### config.mk
export PLATFORM = ihp-sg13g2
export DESIGN_NAME = calc_result_encoder
export DESIGN_NICKNAME = d
export VERILOG_FILES = /design/src/rtl/calc_result_encoder.sv
export SDC_FILE = /design/constraint.sdc
export NUM_CORES = 1
export LEC_CHECK = 0
export BUFFER_PORTS_ARGS = -buffer_cell sg13g2_buf_2
export CORE_ASPECT_RATIO = 2
export CORE_MARGIN = 20
export CORE_UTILIZATION = 48
export DETAILED_ROUTE_END_ITERATION = 8
export GPL_ROUTABILITY_DRIVEN = 0
export HOLD_SLACK_MARGIN = 0.1
export PLACE_DENSITY = 0.69
export SYNTH_ARGS = -nofsm -noshare
export SYNTH_HDL_FRONTEND = slang
export SYNTH_SLANG_ARGS = --single-unit
### constraint.sdc
create_clock -name clk -period 1.6 [get_ports clk]
set_input_delay 0.32 -clock clk [delete_from_list [all_inputs] [get_ports clk]]
set_output_delay 0.32 -clock clk [all_outputs]
set_load 0.02 [all_outputs]
### src/rtl/calc_result_encoder.sv
// Converts a 32-bit ALU result to ASCII decimal (optional '-', CR LF) and streams
// it byte by byte over a valid/ready handshake to the UART transmitter.
module calc_result_encoder #(
    parameter bit EOL_EN = 1'b1
) (
    input  logic        clk,
    input  logic        rst,
    input  logic        alu_done,
    input  logic [31:0] calc_res,
    input  logic        res_signed,
    input  logic        tx_ready,
    output logic [7:0]  tx_data,
    output logic        uout_valid,
    output logic        busy,
    output logic        overrun
);

    typedef enum logic [2:0] {IDLE, CONV, SIGN, DIGIT, CR, LF} state_t;

    state_t      state;
    logic [31:0] bin;
    logic [39:0] bcd;
    logic [4:0]  cnt;
    logic [3:0]  ptr;
    logic        neg;

    logic [31:0] mag;
    logic [39:0] bcd_adj;
    logic [39:0] bcd_step;
    logic [3:0]  top_ptr;
    logic        accept;

    function automatic logic [7:0] digit_char(input logic [39:0] b, input logic [3:0] p);
        return 8'h30 + {4'h0, b[{p, 2'b00} +: 4]};
    endfunction

    assign mag    = (res_signed && calc_res[31]) ? (~calc_res + 32'd1) : calc_res;
    assign accept = uout_valid & tx_ready;

    // One double-dabble step, plus the most significant nonzero digit of its result.
    always_comb begin
        bcd_adj = bcd;
        for (int i = 0; i < 10; i++) begin
            if (bcd[4*i +: 4] >= 4'd5) begin
                bcd_adj[4*i +: 4] = bcd[4*i +: 4] + 4'd3;
            end
        end
        bcd_step = {bcd_adj[38:0], bin[31]};
        top_ptr  = 4'd0;
        for (int i = 0; i < 10; i++) begin
            if (bcd_step[4*i +: 4] != 4'd0) begin
                top_ptr = 4'(i);
            end
        end
    end

    always_ff @(posedge clk) begin
        if (rst) begin
            state      <= IDLE;
            bin        <= '0;
            bcd        <= '0;
            cnt        <= '0;
            ptr        <= '0;
            neg        <= 1'b0;
            tx_data    <= 8'h00;
            uout_valid <= 1'b0;
            busy       <= 1'b0;
            overrun    <= 1'b0;
        end else begin
            overrun <= alu_done && (state != IDLE);
            case (state)
                IDLE: begin
                    if (alu_done) begin
                        bin   <= mag;
                        neg   <= res_signed & calc_res[31];
                        bcd   <= '0;
                        cnt   <= '0;
                        busy  <= 1'b1;
                        state <= CONV;
                    end
                end
                CONV: begin
                    bcd <= bcd_step;
                    bin <= {bin[30:0], 1'b0};
                    cnt <= cnt + 5'd1;
                    if (cnt == 5'd31) begin
                        ptr        <= top_ptr;
                        uout_valid <= 1'b1;
                        if (neg) begin
                            state   <= SIGN;
                            tx_data <= 8'h2D;
                        end else begin
                            state   <= DIGIT;
                            tx_data <= digit_char(bcd_step, top_ptr);
                        end
                    end
                end
                SIGN: begin
                    if (accept) begin
                        state   <= DIGIT;
                        tx_data <= digit_char(bcd, ptr);
                    end
                end
                DIGIT: begin
                    if (accept) begin
                        if (ptr == 4'd0) begin
                            if (EOL_EN) begin
                                state   <= CR;
                                tx_data <= 8'h0D;
                            end else begin
                                state      <= IDLE;
                                tx_data    <= 8'h00;
                                uout_valid <= 1'b0;
                                busy       <= 1'b0;
                            end
                        end else begin
                            ptr     <= ptr - 4'd1;
                            tx_data <= digit_char(bcd, ptr - 4'd1);
                        end
                    end
                end
                CR: begin
                    if (accept) begin
                        state   <= LF;
                        tx_data <= 8'h0A;
                    end
                end
                LF: begin
                    if (accept) begin
                        state      <= IDLE;
                        tx_data    <= 8'h00;
                        uout_valid <= 1'b0;
                        busy       <= 1'b0;
                    end
                end
                default: begin
                    state      <= IDLE;
                    uout_valid <= 1'b0;
                    busy       <= 1'b0;
                end
            endcase
        end
    end

endmodule

# [Yosys cells after proc, flatten, opt, wreduce, memory -nomap -nowiden]
# Index checks and enable logic that the tools add are counted.
[word_totals] inputBits=37 word_cells=136 regBits=96
[op_classes] bitwise_logic=5 n_addsub=16 n_eq_ne=14 n_lt_le_gt_ge=10 n_shift=3 n_reduce_logical=26 muxes=52
[op_table] op="$shiftx A40 B7 Y4" count=3
[op_table] op="$mux W4" count=20
[op_table] op="$pmux W40 S2" count=1
[op_table] op="$mux W32" count=2
[op_table] op="$pmux W32 S2" count=1
[op_table] op="$ge A4 B3 Y1 const B" count=10
[op_table] op="$mux W40" count=1
[op_table] op="$mux W8" count=5
[op_table] op="$pmux W8 S5" count=1
[op_table] op="$add A4 B2 Y4 const B" count=9
[op_table] op="$reduce_bool A4 Y1" count=9
[op_table] op="$add A32 B1 Y32 const B" count=1
[op_table] op="$not A32 Y32" count=1
[op_table] op="$mux W3" count=8
[op_table] op="$add A6 B4 Y7 const A" count=3
[op_table] op="$pmux W3 S6" count=1
[op_table] op="$ne A2 B2 Y1 const B" count=8
[op_table] op="$mux W7" count=2
[op_table] op="$pmux W5 S2" count=1
[op_table] op="$pmux W4 S2" count=1
[op_table] op="$reduce_or A4 Y1" count=2
[op_table] op="$reduce_and A7 Y1" count=1
[op_table] op="$eq A3 B2 Y1 const B" count=2
[op_table] op="$eq A3 B3 Y1 const B" count=2
[op_table] op="20 further kinds" count=31

# [Logic depth before layout (Yosys ltp)]
# Gate-level depths: netlist (run 1).
[logic_depth] ltp_word=17 mapped_depth=12 ltp_nobuf=9

# [Worst setup path after synthesis (run 1)]
# No wires, ideal clock.
[synth_timing] path_kind="input port to flip-flop" start="input calc_res[0]" end="register bin[29]" t_arrival_ps=1568 setup_time_ps=126 slack_ps=-94 path_buffers=2 t_required_ps=1474 path_stages=10 path_cell_list="or4_1 > buf_2 > nor4_2 > nand4_1 > buf_4 > or4_1 > o21ai_1 > xnor2_1 > nand2_1 > a21oi_1"
[synth_between] elab_chain_cells=5
[synth_lines] item="start: declaration" line_no="9" text="input logic [31:0] calc_res,"
[synth_lines] item="$not A32 Y32" line_no="37" text="assign mag = (res_signed && calc_res[31]) ? (~calc_res + 32'd1) : calc_res;"
[synth_lines] item="$add A32 B1 Y32" line_no="37"
[synth_lines] item="$mux W32" line_no="37"
[synth_lines] item="$mux W32" line_no="73" text="if (alu_done) begin"
[synth_lines] item="$pmux W32 S2" line_no="71" text="case (state)"
[synth_lines] item="end signal: assignment" line_no="74" text="bin <= mag;"
[synth_lines] item="end signal: assignment" line_no="84" text="bin <= {bin[30:0], 1'b0};"
[synth_lines] item="end: declaration" line_no="21" text="logic [31:0] bin;"
# Every way passes these cells. The select of a mux whose other input is x is not followed.
# A chain may end at the register's enable or synchronous reset.

# [Worst setup path after layout (run 1)]
[layout_timing] start="register bcd[20]" end="register tx_data[1]"
[layout_between] elab_chain_cells=13 word_cells_on_any_way=22 classes_between="4 x add/sub; 1 x order compare; 3 x shift; 12 x mux; 2 x reduce/logical"
[layout_lines] item="start: declaration" line_no="22" text="logic [39:0] bcd;"
[layout_lines] item="start signal: assignment" line_no="83" text="bcd <= bcd_step;"
[layout_lines] item="$add A4 B2 Y4 or $ge A4 B3 Y1 (tied branches)" line_no="45, 44"
[layout_lines] item="$mux W4" line_no="44" text="if (bcd[4*i +: 4] >= 4'd5) begin"
[layout_lines] item="$reduce_bool A4 Y1" line_no="51" text="if (bcd_step[4*i +: 4] != 4'd0) begin"
[layout_lines] item="$mux W4 (5 in a row)" line_no="51"
[layout_lines] item="$shiftx A40 B7 Y4" line_no="34" text="return 8'h30 + {4'h0, b[{p, 2'b00} +: 4]};"
[layout_lines] item="$add A6 B4 Y7" line_no="34"
[layout_lines] item="$mux W7" line_no="89" text="if (neg) begin"
[layout_lines] item="$mux W8" line_no="86" text="if (cnt == 5'd31) begin"
[layout_lines] item="$pmux W8 S5 *" line_no="71"
[layout_lines] item="end signal: assignment" line_no="94" text="tx_data <= digit_char(bcd_step, top_ptr);"
[layout_lines] item="end signal: assignment" line_no="101" text="tx_data <= digit_char(bcd, ptr);"
[layout_lines] item="end signal: assignment" line_no="118" text="tx_data <= digit_char(bcd, ptr - 4'd1);"
[layout_lines] item="end: declaration" line_no="12" text="output logic [7:0] tx_data,"
# Mark *: on every way between the ends. The rest lies on a longest branch, timed or not. The select of a mux whose other input is x is not followed.

==> impl_metrics.py, run 1 <==
metrics = {
    "status": {
        "violations": "max-fanout violations, negative setup slack",
        "status": "finished with violations",
    },
    "drt": {
        "post-route-drc-count": 0,
        "dr.pass1.iters": 5,
        "drt_wl_total_um": 31700,
        "vias_per_cell": 6.13,
        "wirelength_metal2_um": 17500,
        "metal4_length_um": 4550,
        "ant_nets": 0,
        "vias": 7969,
        "wire_per_inst_um": 24.4,
        "wl_metal3_um": 9660,
        "initialDrtViolationCount": 794,
    },
    "sta": {
        "worst_slew_margin_rel": 0.899,
        "setup_viol": 5,
        "rsz0062_at_grt": "yes",
        "max_freq_ghz": 0.543,
        "drv_fanout": 1,
        "tightest_slew_ns": 0.252,
        "hold_viol": 0,
        "finalHoldWorstSlack_ns": 0.205,
        "finClkSkew_ns": 0.00741,
        "period_needed_ns": 1.84,
        "setup_slack_ns": -0.240,
        "fin_crit_sh": 1.15,
        "slew_violations": 0,
    },
    "clock_network": {
        "cts_buffers": 17,
        "tritoncts": "built",
        "insertion_delay_ns": 0.30,
        "cts_root_buf": "buf_8",
        "ctsHoldBuffers": 0,
        "max-clock-path-buffers": 2,
        "htreeDepth": 4,
        "clk_pin_slew_ns": 0.03,
        "cts.sinks": 94,
    },
    "cells_and_area": {
        "mostFrequentLayoutCell": "buf_1",
        "drive_above_1_share": 0.108,
        "area_growth_pct": 24.7,
        "layoutNonFillerInstCount": 1300,
        "nets": 1337,
        "mostFrequentLayoutCells": "buf_1, nor2_1, o21ai_1",
        "antenna_cells": 0,
    },
    "min_path": {
        "hp-class": "in2reg",
    },
    "setup_path": {
        "crit_path_start_kind": "flip-flop",
        "cp-end-kind": "flip-flop",
        "path_cells": "o21ai_1, xnor2_1, or2_1, o21ai_1, a221oi_1, buf_2, buf_1, mux2_1, a221oi_1, a21o_1, a21oi_2",
        "critPathKind": "reg2reg",
        "slowest_delay_ns": 0.20,
        "required_ns": 1.78,
        "worstPathArrival_ns": 2.02,
        "cpMaxStageDelayCell": "a221oi_1",
        "cp_max_fo": 4,
    },
    "synthesis": {
        "yosys_warnings": 1,
        "netlist_area_um2": 13200,
        "syn-mean-instance-area_um2": 13.9,
        "ys.flop_type": "dfrbpq_1",
        "yosysSeqAreaShare": 0.349,
        "synth-seq-cells": 94,
        "syn_inst": 948,
        "synth_cell_type_count": 37,
    },
    "grt": {
        "antenna_found_initial": 0,
        "grt_max_degree": 17,
        "grt_pass1_wl_um": 48200,
        "grt.overflow.total": 0,
        "first_global_vias": 7220,
        "grt_util_all_layers": 0.0998,
    },
    "placement": {
        "dp_cells": 1263,
        "pre_cts_ws_ns": -0.359,
        "hpwlAfterDp_um": 26100,
        "port_buffers": 45,
    },
    "run": {
        "cap_violations": 0,
    },
    "power_and_ir_drop": {
        "intPower_w": 0.00503,
        "power_frac_seq": 0.546,
        "ir_drop_uv": 10600,
        "p_leak_nw": 715,
        "p_clk_frac": 0.361,
        "power_frac_comb": 0.093,
        "p_per_area_nw_per_um2": 373,
        "swShare": 0.180,
        "p_switching_w": 0.00110,
    },
    "die": {
        "start_util": 0.490,
        "die_h_um": 274,
        "core_area_um2": 26900,
        "tap_cells": 0,
        "die-area_um2": 43100,
        "top_level_ports": 48,
        "fp.dieW_um": 157,
        "rows": 61,
    },
}
==> sequential cells by signal, indices dropped and copies added, names as in the netlist <==
name and flops:
overrun 1, uout_valid 1, busy 1, state 3
bin 32, neg 1, tx_data 6, ptr 4
bcd 40, cnt 5
==> per-stage QoR <==
| stage | util | total power, W | setup TNS, ns | area [µm²] |
|---|---|---|---|---|
| after global placement | 0.570 | 0.00393 | -3.21 | 15300 |
| after detailed placement | 0.570 | 0.00393 | -4.22 | 15300 |
| after global routing | 0.611 | 0.00633 | -1.22 | 16400 |
| final | 0.611 | 0.00613 | -0.743 | 16400 |
| after floorplan | - | 0.00371 | -0.241 | 13900 |
| after CTS | 0.604 | 0.00616 | -0.542 | 16200 |
==> synthesized netlist by cell type (all sizes together), types with 5 or more instances <==
| cell type | instances | area, µm² |
|---|---|---|
| a221oi | 8 | 116 |
| dfrbpq | 94 | 4600 |
| inv | 24 | 131 |
| nand2b | 20 | 181 |
| nor3 | 31 | 296 |
| nor4 | 9 | 120 |
| or2 | 14 | 129 |
| o21ai | 105 | 953 |
| mux2 | 24 | 446 |
| a21oi | 85 | 782 |
| nand3 | 13 | 118 |
| a22oi | 83 | 900 |
| buf | 105 | 1090 |
| xnor2 | 31 | 450 |
| xor2 | 13 | 189 |
| nand3b | 5 | 63.5 |
| mux4 | 11 | 419 |
| nor2b | 8 | 72.6 |
| nand2 | 104 | 755 |
| and2 | 17 | 154 |
| a21o | 13 | 165 |
| nor2 | 113 | 820 |
==> what timing repair did <==
| item | CTS | global route |
|---|---|---|
| setup buffers | 7 | 15 |
| pin swaps | 14 | 25 |
| setup endpoints to repair | 9 | 26 |
| endpoints found under the hold margin | 0 | 0 |
| gates cloned | 0 | 0 |
| resized for setup | 17 | 19 |
==> cells by family after synthesis <==
family,after synthesis,share of synthesized area
AO/OA/AOI/OAI,294,0.221
XOR/XNOR,44,0.0485
buffers and inverters,129,0.0927
flip-flops,94,0.349
multiplexers,35,0.0657
other,2,0.00110
AND/OR/NAND/NOR,350,0.221
==> critical path, delay by kind of cell, from the launching register on <==
family,cells,cell delay [ns]
AND/OR/NAND/NOR,1,0.13
multiplexers,1,0.16
XOR/XNOR,1,0.18
flip-flops,1,0.19
buffers and inverters,2,0.22
AO/OA/AOI/OAI,6,0.84
==> routing by layer <==
metal   track usage  share of wire  vias up
Metal4       0.0236           0.14        4
Metal3        0.106           0.30      484
Metal5            0        0.00035        -
Metal2        0.290           0.55     3470
Metal1            -              -     4011
==> final cells by class <==
type	instances	area, µm²
clock buffer	17	749
clock inverter	2	10.9
fill	1574	10500
inverter	24	131
multi-input combinational	723	7420
sequential	94	4620
tie	96	697
timing repair buffer	344	2810
==> power by group through the flow <==
stage / Sequential, W / Combinational, W / Clock (W)
2_1_floorplan: 0.00337 / 0.000339 / 0
3_3_place_gp: 0.00338 / 0.000552 / 0
3_5_place_dp: 0.00338 / 0.000559 / 0
4_1_cts: 0.00335 / 0.000562 / 0.00225
5_1_grt: 0.00335 / 0.000635 / 0.00234
6_report: 0.00335 / 0.000572 / 0.00221
==> final timing paths <==
path                                           start                 endpoint  slack (ns)  depth (start not counted)
worst max-delay path            bcd[20]$_SDFFE_PP0P_  tx_data[1]$_SDFFE_PP0P_       -0.24                         11
worst min-delay path                        alu_done       overrun$_SDFF_PP0_        0.20                          3
worst max register to register  bcd[20]$_SDFFE_PP0P_  tx_data[1]$_SDFFE_PP0P_       -0.24                         11
worst min register to register   bin[2]$_SDFFE_PP0P_      bin[2]$_SDFFE_PP0P_        0.30                          2
No activity file was read; power rests on OpenSTA's default activity.
==> inputs of run 2 (changes only) <==
--- a/config.mk
+++ b/config.mk
@@ -6,13 +6,15 @@
 export NUM_CORES = 1
 export LEC_CHECK = 0
 export BUFFER_PORTS_ARGS = -buffer_cell sg13g2_buf_2
+export CELL_PAD_IN_SITES_DETAIL_PLACEMENT = 1
+export CELL_PAD_IN_SITES_GLOBAL_PLACEMENT = 2
 export CORE_ASPECT_RATIO = 2
 export CORE_MARGIN = 20
-export CORE_UTILIZATION = 48
+export CORE_UTILIZATION = 36
 export DETAILED_ROUTE_END_ITERATION = 8
 export GPL_ROUTABILITY_DRIVEN = 0
 export HOLD_SLACK_MARGIN = 0.1
-export PLACE_DENSITY = 0.69
+export PLACE_DENSITY_LB_ADDON = 0.1
 export SYNTH_ARGS = -nofsm -noshare
 export SYNTH_HDL_FRONTEND = slang
 export SYNTH_SLANG_ARGS = --single-unit
==> impl_metrics.py, run 2 (synthesized netlist as in run 1, its figures left out) <==
metrics = {
    "min_path": {
        "min_from": "alu_done",
        "hp-class": "in2reg",
        "hold_path_end": "overrun$_SDFF_PP0_",
        "whs_path_depth": 3,
    },
    "sta": {
        "worst_slew_margin_rel": 0.867,
        "slew_violations": 0,
        "hold_viol": 0,
        "drv_fanout": 1,
        "rsz0062_at_grt": "yes",
        "setup_viol": 5,
        "fin_crit_sh": 1.13,
        "finalSetupTns_ns": -0.668,
        "tightest_slew_ns": 0.335,
        "max_freq_ghz": 0.553,
        "period_needed_ns": 1.81,
        "setup_slack_ns": -0.210,
        "finalHoldWorstSlack_ns": 0.222,
        "finClkSkew_ns": 0.0102,
    },
    "drt": {
        "ant_nets": 0,
        "wire_per_inst_um": 27.8,
        "vias": 7821,
        "vias_per_cell": 6.05,
        "metal4_length_um": 2800,
        "drt_wl_total_um": 35900,
        "initialDrtViolationCount": 550,
        "wl_metal3_um": 11400,
        "wirelength_metal2_um": 21800,
        "post-route-drc-count": 0,
        "dr.pass1.iters": 5,
    },
    "die": {
        "rows": 70,
        "die_h_um": 311,
        "top_level_ports": 48,
        "core_area_um2": 35700,
        "tap_cells": 0,
        "die-area_um2": 54400,
        "start_util": 0.369,
        "fp.dieW_um": 175,
    },
    "setup_path": {
        "crit_path_start_kind": "flip-flop",
        "worstReg2RegStart": "bcd[4]$_SDFFE_PP0P_",
        "critPathKind": "reg2reg",
        "reg2reg_depth": 11,
        "required_ns": 1.78,
        "cp_max_fo": 5,
        "reg2reg_to": "tx_data[0]$_SDFFE_PP0P_",
        "reg2reg_slack_ns": -0.21,
        "worstPathArrival_ns": 1.99,
        "cp-end-kind": "flip-flop",
    },
    "placement": {
        "port_buffers": 45,
        "placed_area_um2": 15400,
        "hpwlAfterDp_um": 30100,
        "pre_cts_ws_ns": -0.269,
    },
    "power_and_ir_drop": {
        "ir_drop_uv": 7850,
        "p_per_area_nw_per_um2": 380,
        "p_leak_nw": 1150,
    },
    "cells_and_area": {
        "drive_above_1_share": 0.105,
        "area_growth_pct": 23.9,
        "reg_top3": "bcd (40), bin (32), tx_data (6)",
        "seq_area_um2": 4610,
        "fillers": 2716,
        "final_util": 0.458,
        "stdcell_area_um2": 16300,
        "nets": 1330,
        "mostFrequentLayoutCells": "buf_1, nor2_1, o21ai_1",
        "mostFrequentLayoutCell": "buf_1",
        "largest_reg_flops": 40,
        "largest-register": "bcd",
        "multi_input_area_um2": 7400,
        "antenna_cells": 0,
    },
    "clock_network": {
        "insertion_delay_ns": 0.31,
        "cts.sinks": 94,
        "tritoncts": "built",
        "clk_pin_slew_ns": 0.03,
        "ctsHoldBuffers": 0,
        "cts_buffers": 17,
        "max-clock-path-buffers": 2,
        "cts_root_buf": "buf_8",
        "htreeDepth": 4,
    },
    "grt": {
        "grt_pass1_wl_um": 55000,
        "antenna_found_initial": 0,
        "grt_util_all_layers": 0.0901,
        "grt_max_degree": 17,
        "grt.overflow.total": 0,
        "first_global_vias": 7790,
    },
    "status": {
        "violations": "max-fanout violations, negative setup slack",
        "status": "finished with violations",
    },
    "run": {
        "cap_violations": 0,
    },
}
==> run 2: changes by cell type in the layout (fill, tap and decap cells not counted), sizes merged <==
cell,change
buf,-7
==> run 2: final cells by class <==
type,count,area share
clock buffers,17,0.0459
clock inverters,2,0.000667
inverters,24,0.00800
multi-input cells,723,0.453
flip-flops and latches,94,0.282
tie cells,96,0.0427
repair buffers,337,0.168
==> run 2: worst max-delay path by stage <==
stage,startpoint,endpoint,depth (start not counted)
2_1_floorplan,calc_res[0],bin[29]$_SDFFE_PP0P_,10
3_3_place_gp,calc_res[0],bin[26]$_SDFFE_PP0P_,10
3_5_place_dp,calc_res[0],bin[26]$_SDFFE_PP0P_,10
4_1_cts,bcd[6]$_SDFFE_PP0P_,tx_data[1]$_SDFFE_PP0P_,10
5_1_grt,bcd[4]$_SDFFE_PP0P_,tx_data[1]$_SDFFE_PP0P_,10
6_report,bcd[4]$_SDFFE_PP0P_,tx_data[0]$_SDFFE_PP0P_,11
==> run 2: timing repair <==
item                                    in CTS  in global routing
pin swaps                                   14                 16
setup buffers                               11                  6
resized for setup                           14                  8
endpoints found under the setup margin       5                 13
==> run 2: stage by stage <==
stage                     power (W)  instances
after global placement      0.00396       1258
after CTS                   0.00627       1287
after floorplan             0.00371       1042
final                       0.00621       1293
after global routing        0.00641       1293
after detailed placement    0.00397       1258
==> run 2: per-layer routing <==
layer   share of wire  track usage
Metal3           0.32       0.0993
Metal2           0.61        0.272
Metal4          0.078       0.0104
Metal5        0.00028            0
==> run 2: worst max-delay path, cell delays in order (launching register included) <==
cell and delay [ns]:
dfrbpq_2 0.19, o21ai_1 0.15, xnor2_1 0.15, nand4_1 0.19, o21ai_1 0.19, a221oi_1 0.14
buf_2 0.14, buf_1 0.09, mux2_2 0.14, a22oi_1 0.07, or2_1 0.15, a21oi_2 0.08
==> run 2: power by group <==
part / switching, W / internal [W]
combinational: 0.000360 / 0.000227
clock: 0.000768 / 0.00150
sequential: 0.0000386 / 0.00331
total: 0.00117 / 0.00504
==> inputs of run 3 (changes only) <==
--- a/config.mk
+++ b/config.mk
@@ -15,6 +15,7 @@
 export GPL_ROUTABILITY_DRIVEN = 0
 export HOLD_SLACK_MARGIN = 0.1
 export PLACE_DENSITY_LB_ADDON = 0.1
+export RECOVER_POWER = 50
 export SYNTH_ARGS = -nofsm -noshare
 export SYNTH_HDL_FRONTEND = slang
 export SYNTH_SLANG_ARGS = --single-unit
==> impl_metrics.py, run 3 (synthesized netlist as in run 1, its figures left out) <==
metrics = {
    "setup_path": {
        "crit_start": "bcd[4]$_SDFFE_PP0P_",
        "worstReg2RegStart": "bcd[4]$_SDFFE_PP0P_",
        "path_cells": "o21ai_1, xnor2_1, nand4_1, o21ai_1, a221oi_1, buf_2, buf_1, mux2_2, a22oi_1, or2_1, a21oi_2",
        "worstPathArrival_ns": 1.98,
        "reg2reg_to": "tx_data[0]$_SDFFE_PP0P_",
        "crit_path_start_kind": "flip-flop",
        "cp_max_fo": 5,
        "endpoint": "tx_data[0]$_SDFFE_PP0P_",
        "required_ns": 1.78,
        "reg2reg_depth": 11,
        "cp-end-kind": "flip-flop",
        "cpMaxStageDelayCell": "o21ai_1",
        "reg2reg_slack_ns": -0.20,
        "slowest_delay_ns": 0.20,
        "critPathKind": "reg2reg",
        "cpMostUsedCell": "o21ai_1",
    },
    "sta": {
        "drv_fanout": 1,
        "hold_viol": 0,
        "finClkSkew_ns": 0.0104,
        "setup_slack_ns": -0.203,
        "worst_slew_margin_rel": 0.863,
        "max_freq_ghz": 0.555,
        "tightest_slew_ns": 0.344,
        "fin_crit_sh": 1.13,
        "setup_viol": 8,
        "period_needed_ns": 1.80,
        "slew_violations": 0,
        "rsz0062_at_grt": "yes",
    },
    "clock_network": {
        "htreeDepth": 4,
        "max-clock-path-buffers": 2,
        "cts_buffers": 17,
        "cts.sinks": 94,
        "tritoncts": "built",
        "clk_pin_slew_ns": 0.03,
        "insertion_delay_ns": 0.31,
        "cts_root_buf": "buf_8",
    },
    "min_path": {
        "hp-class": "in2reg",
        "whs_path_depth": 3,
    },
    "grt": {
        "grt_max_degree": 17,
        "grt_pass1_wl_um": 55000,
        "first_global_vias": 7790,
        "antenna_found_initial": 0,
        "grt.overflow.total": 0,
        "grt_util_all_layers": 0.0901,
    },
    "cells_and_area": {
        "area_growth_pct": 23.3,
        "fillers": 2727,
        "mostFrequentLayoutCell": "buf_1",
        "reg_top3": "bcd (40), bin (32), tx_data (6)",
        "largest_reg_flops": 40,
        "largest-register": "bcd",
        "drive_above_1_share": 0.0951,
        "nets": 1330,
        "stdcell_area_um2": 16200,
        "antenna_cells": 0,
        "mostFrequentLayoutCells": "buf_1, nor2_1, o21ai_1",
    },
    "drt": {
        "ant_nets": 0,
        "vias": 7837,
        "drt_wl_total_um": 35900,
        "wire_per_inst_um": 27.8,
        "dr.pass1.iters": 5,
        "post-route-drc-count": 0,
        "initialDrtViolationCount": 503,
        "vias_per_cell": 6.06,
    },
    "placement": {
        "port_buffers": 45,
        "placed_area_um2": 15400,
        "hpwlAfterDp_um": 30100,
    },
    "die": {
        "die_h_um": 311,
        "start_util": 0.369,
        "rows": 70,
        "fp.dieW_um": 175,
        "top_level_ports": 48,
        "die-area_um2": 54400,
        "core_area_um2": 35700,
        "tap_cells": 0,
    },
    "power_and_ir_drop": {
        "ir_drop_uv": 7860,
        "p_leak_nw": 1150,
        "p_total_w": 0.00619,
        "p_per_area_nw_per_um2": 381,
    },
    "status": {
        "violations": "max-fanout violations, negative setup slack",
        "status": "finished with violations",
    },
    "run": {
        "cap_violations": 0,
    },
}
## run 3: cell types whose count changed in the layout (fill, tap and decap cells not counted)
| cell | delta |
|---|---|
| buf_1 | +13 |
| buf_2 | -9 |
| buf_8 | -4 |
## run 3: what timing repair did
item	4_1_cts	5_1_grt
cloned	0	0
setup endpoints to repair	5	13
gates resized for setup	14	8
hold buffers	0	0
setup buffers	11	6
pin swaps	14	16
## run 3: critical path: cells and delay by family (launching register included)
kind | cells | cell delay, ns
AND/OR/NAND/NOR | 2 | 0.34
XOR/XNOR | 1 | 0.15
multiplexers | 1 | 0.14
AO/OA/AOI/OAI | 5 | 0.63
flip-flops | 1 | 0.19
buffers and inverters | 2 | 0.23
## run 3: per-stage QoR
step                      setup TNS (ns)  cells  utilization  setup WS (ns)  hold slack, ns
after detailed placement           -4.77   1258        0.430         -0.269           0.294
after global placement             -4.24   1258        0.430         -0.269           0.285
final                             -0.692   1293        0.455         -0.203           0.223
after floorplan                   -0.241   1042            -        -0.0938           0.273
after CTS                         -0.488   1287        0.455         -0.163           0.188
after global routing               -6.76   1293        0.455         -0.326           0.221
## run 3: power by group
| part | switching, W | total, W | internal (W) |
|---|---|---|---|
| clock | 0.000775 | 0.00228 | 0.00150 |
| sequential | 0.0000382 | 0.00335 | 0.00331 |
| combinational | 0.000357 | 0.000562 | 0.000205 |
| total | 0.00117 | 0.00619 | 0.00501 |
## run 3: layout make-up
| class | instances | area [µm²] | area share |
|---|---|---|---|
| clock inverters | 2 | 10.9 | 0.000670 |
| clock buffers | 17 | 749 | 0.0461 |
| inverters | 24 | 131 | 0.00804 |
| flip-flops and latches | 94 | 4610 | 0.284 |
| repair buffers | 337 | 2650 | 0.163 |
| multi-input cells | 723 | 7400 | 0.455 |
| tie cells | 96 | 697 | 0.0429 |
## run 3: routing by layer
metal	GRT usage	vias to the layer above	routed length (µm)	part of all wire
Metal5	0	-	12	0.00033
Metal4	0.0104	2	2730	0.076
Metal3	0.0993	262	11300	0.32
Metal1	-	3999	-	-
Metal2	0.272	3574	21800	0.61
## run 3: how the worst min path moves through the flow
stage	startpoint	endpoint
floorplan	bin[2]$_SDFFE_PP0P_	bin[2]$_SDFFE_PP0P_
global placement	bin[2]$_SDFFE_PP0P_	bin[2]$_SDFFE_PP0P_
detailed placement	bin[1]$_SDFFE_PP0P_	bin[1]$_SDFFE_PP0P_
CTS	alu_done	overrun$_SDFF_PP0_
global route	alu_done	overrun$_SDFF_PP0_
finish	alu_done	overrun$_SDFF_PP0_
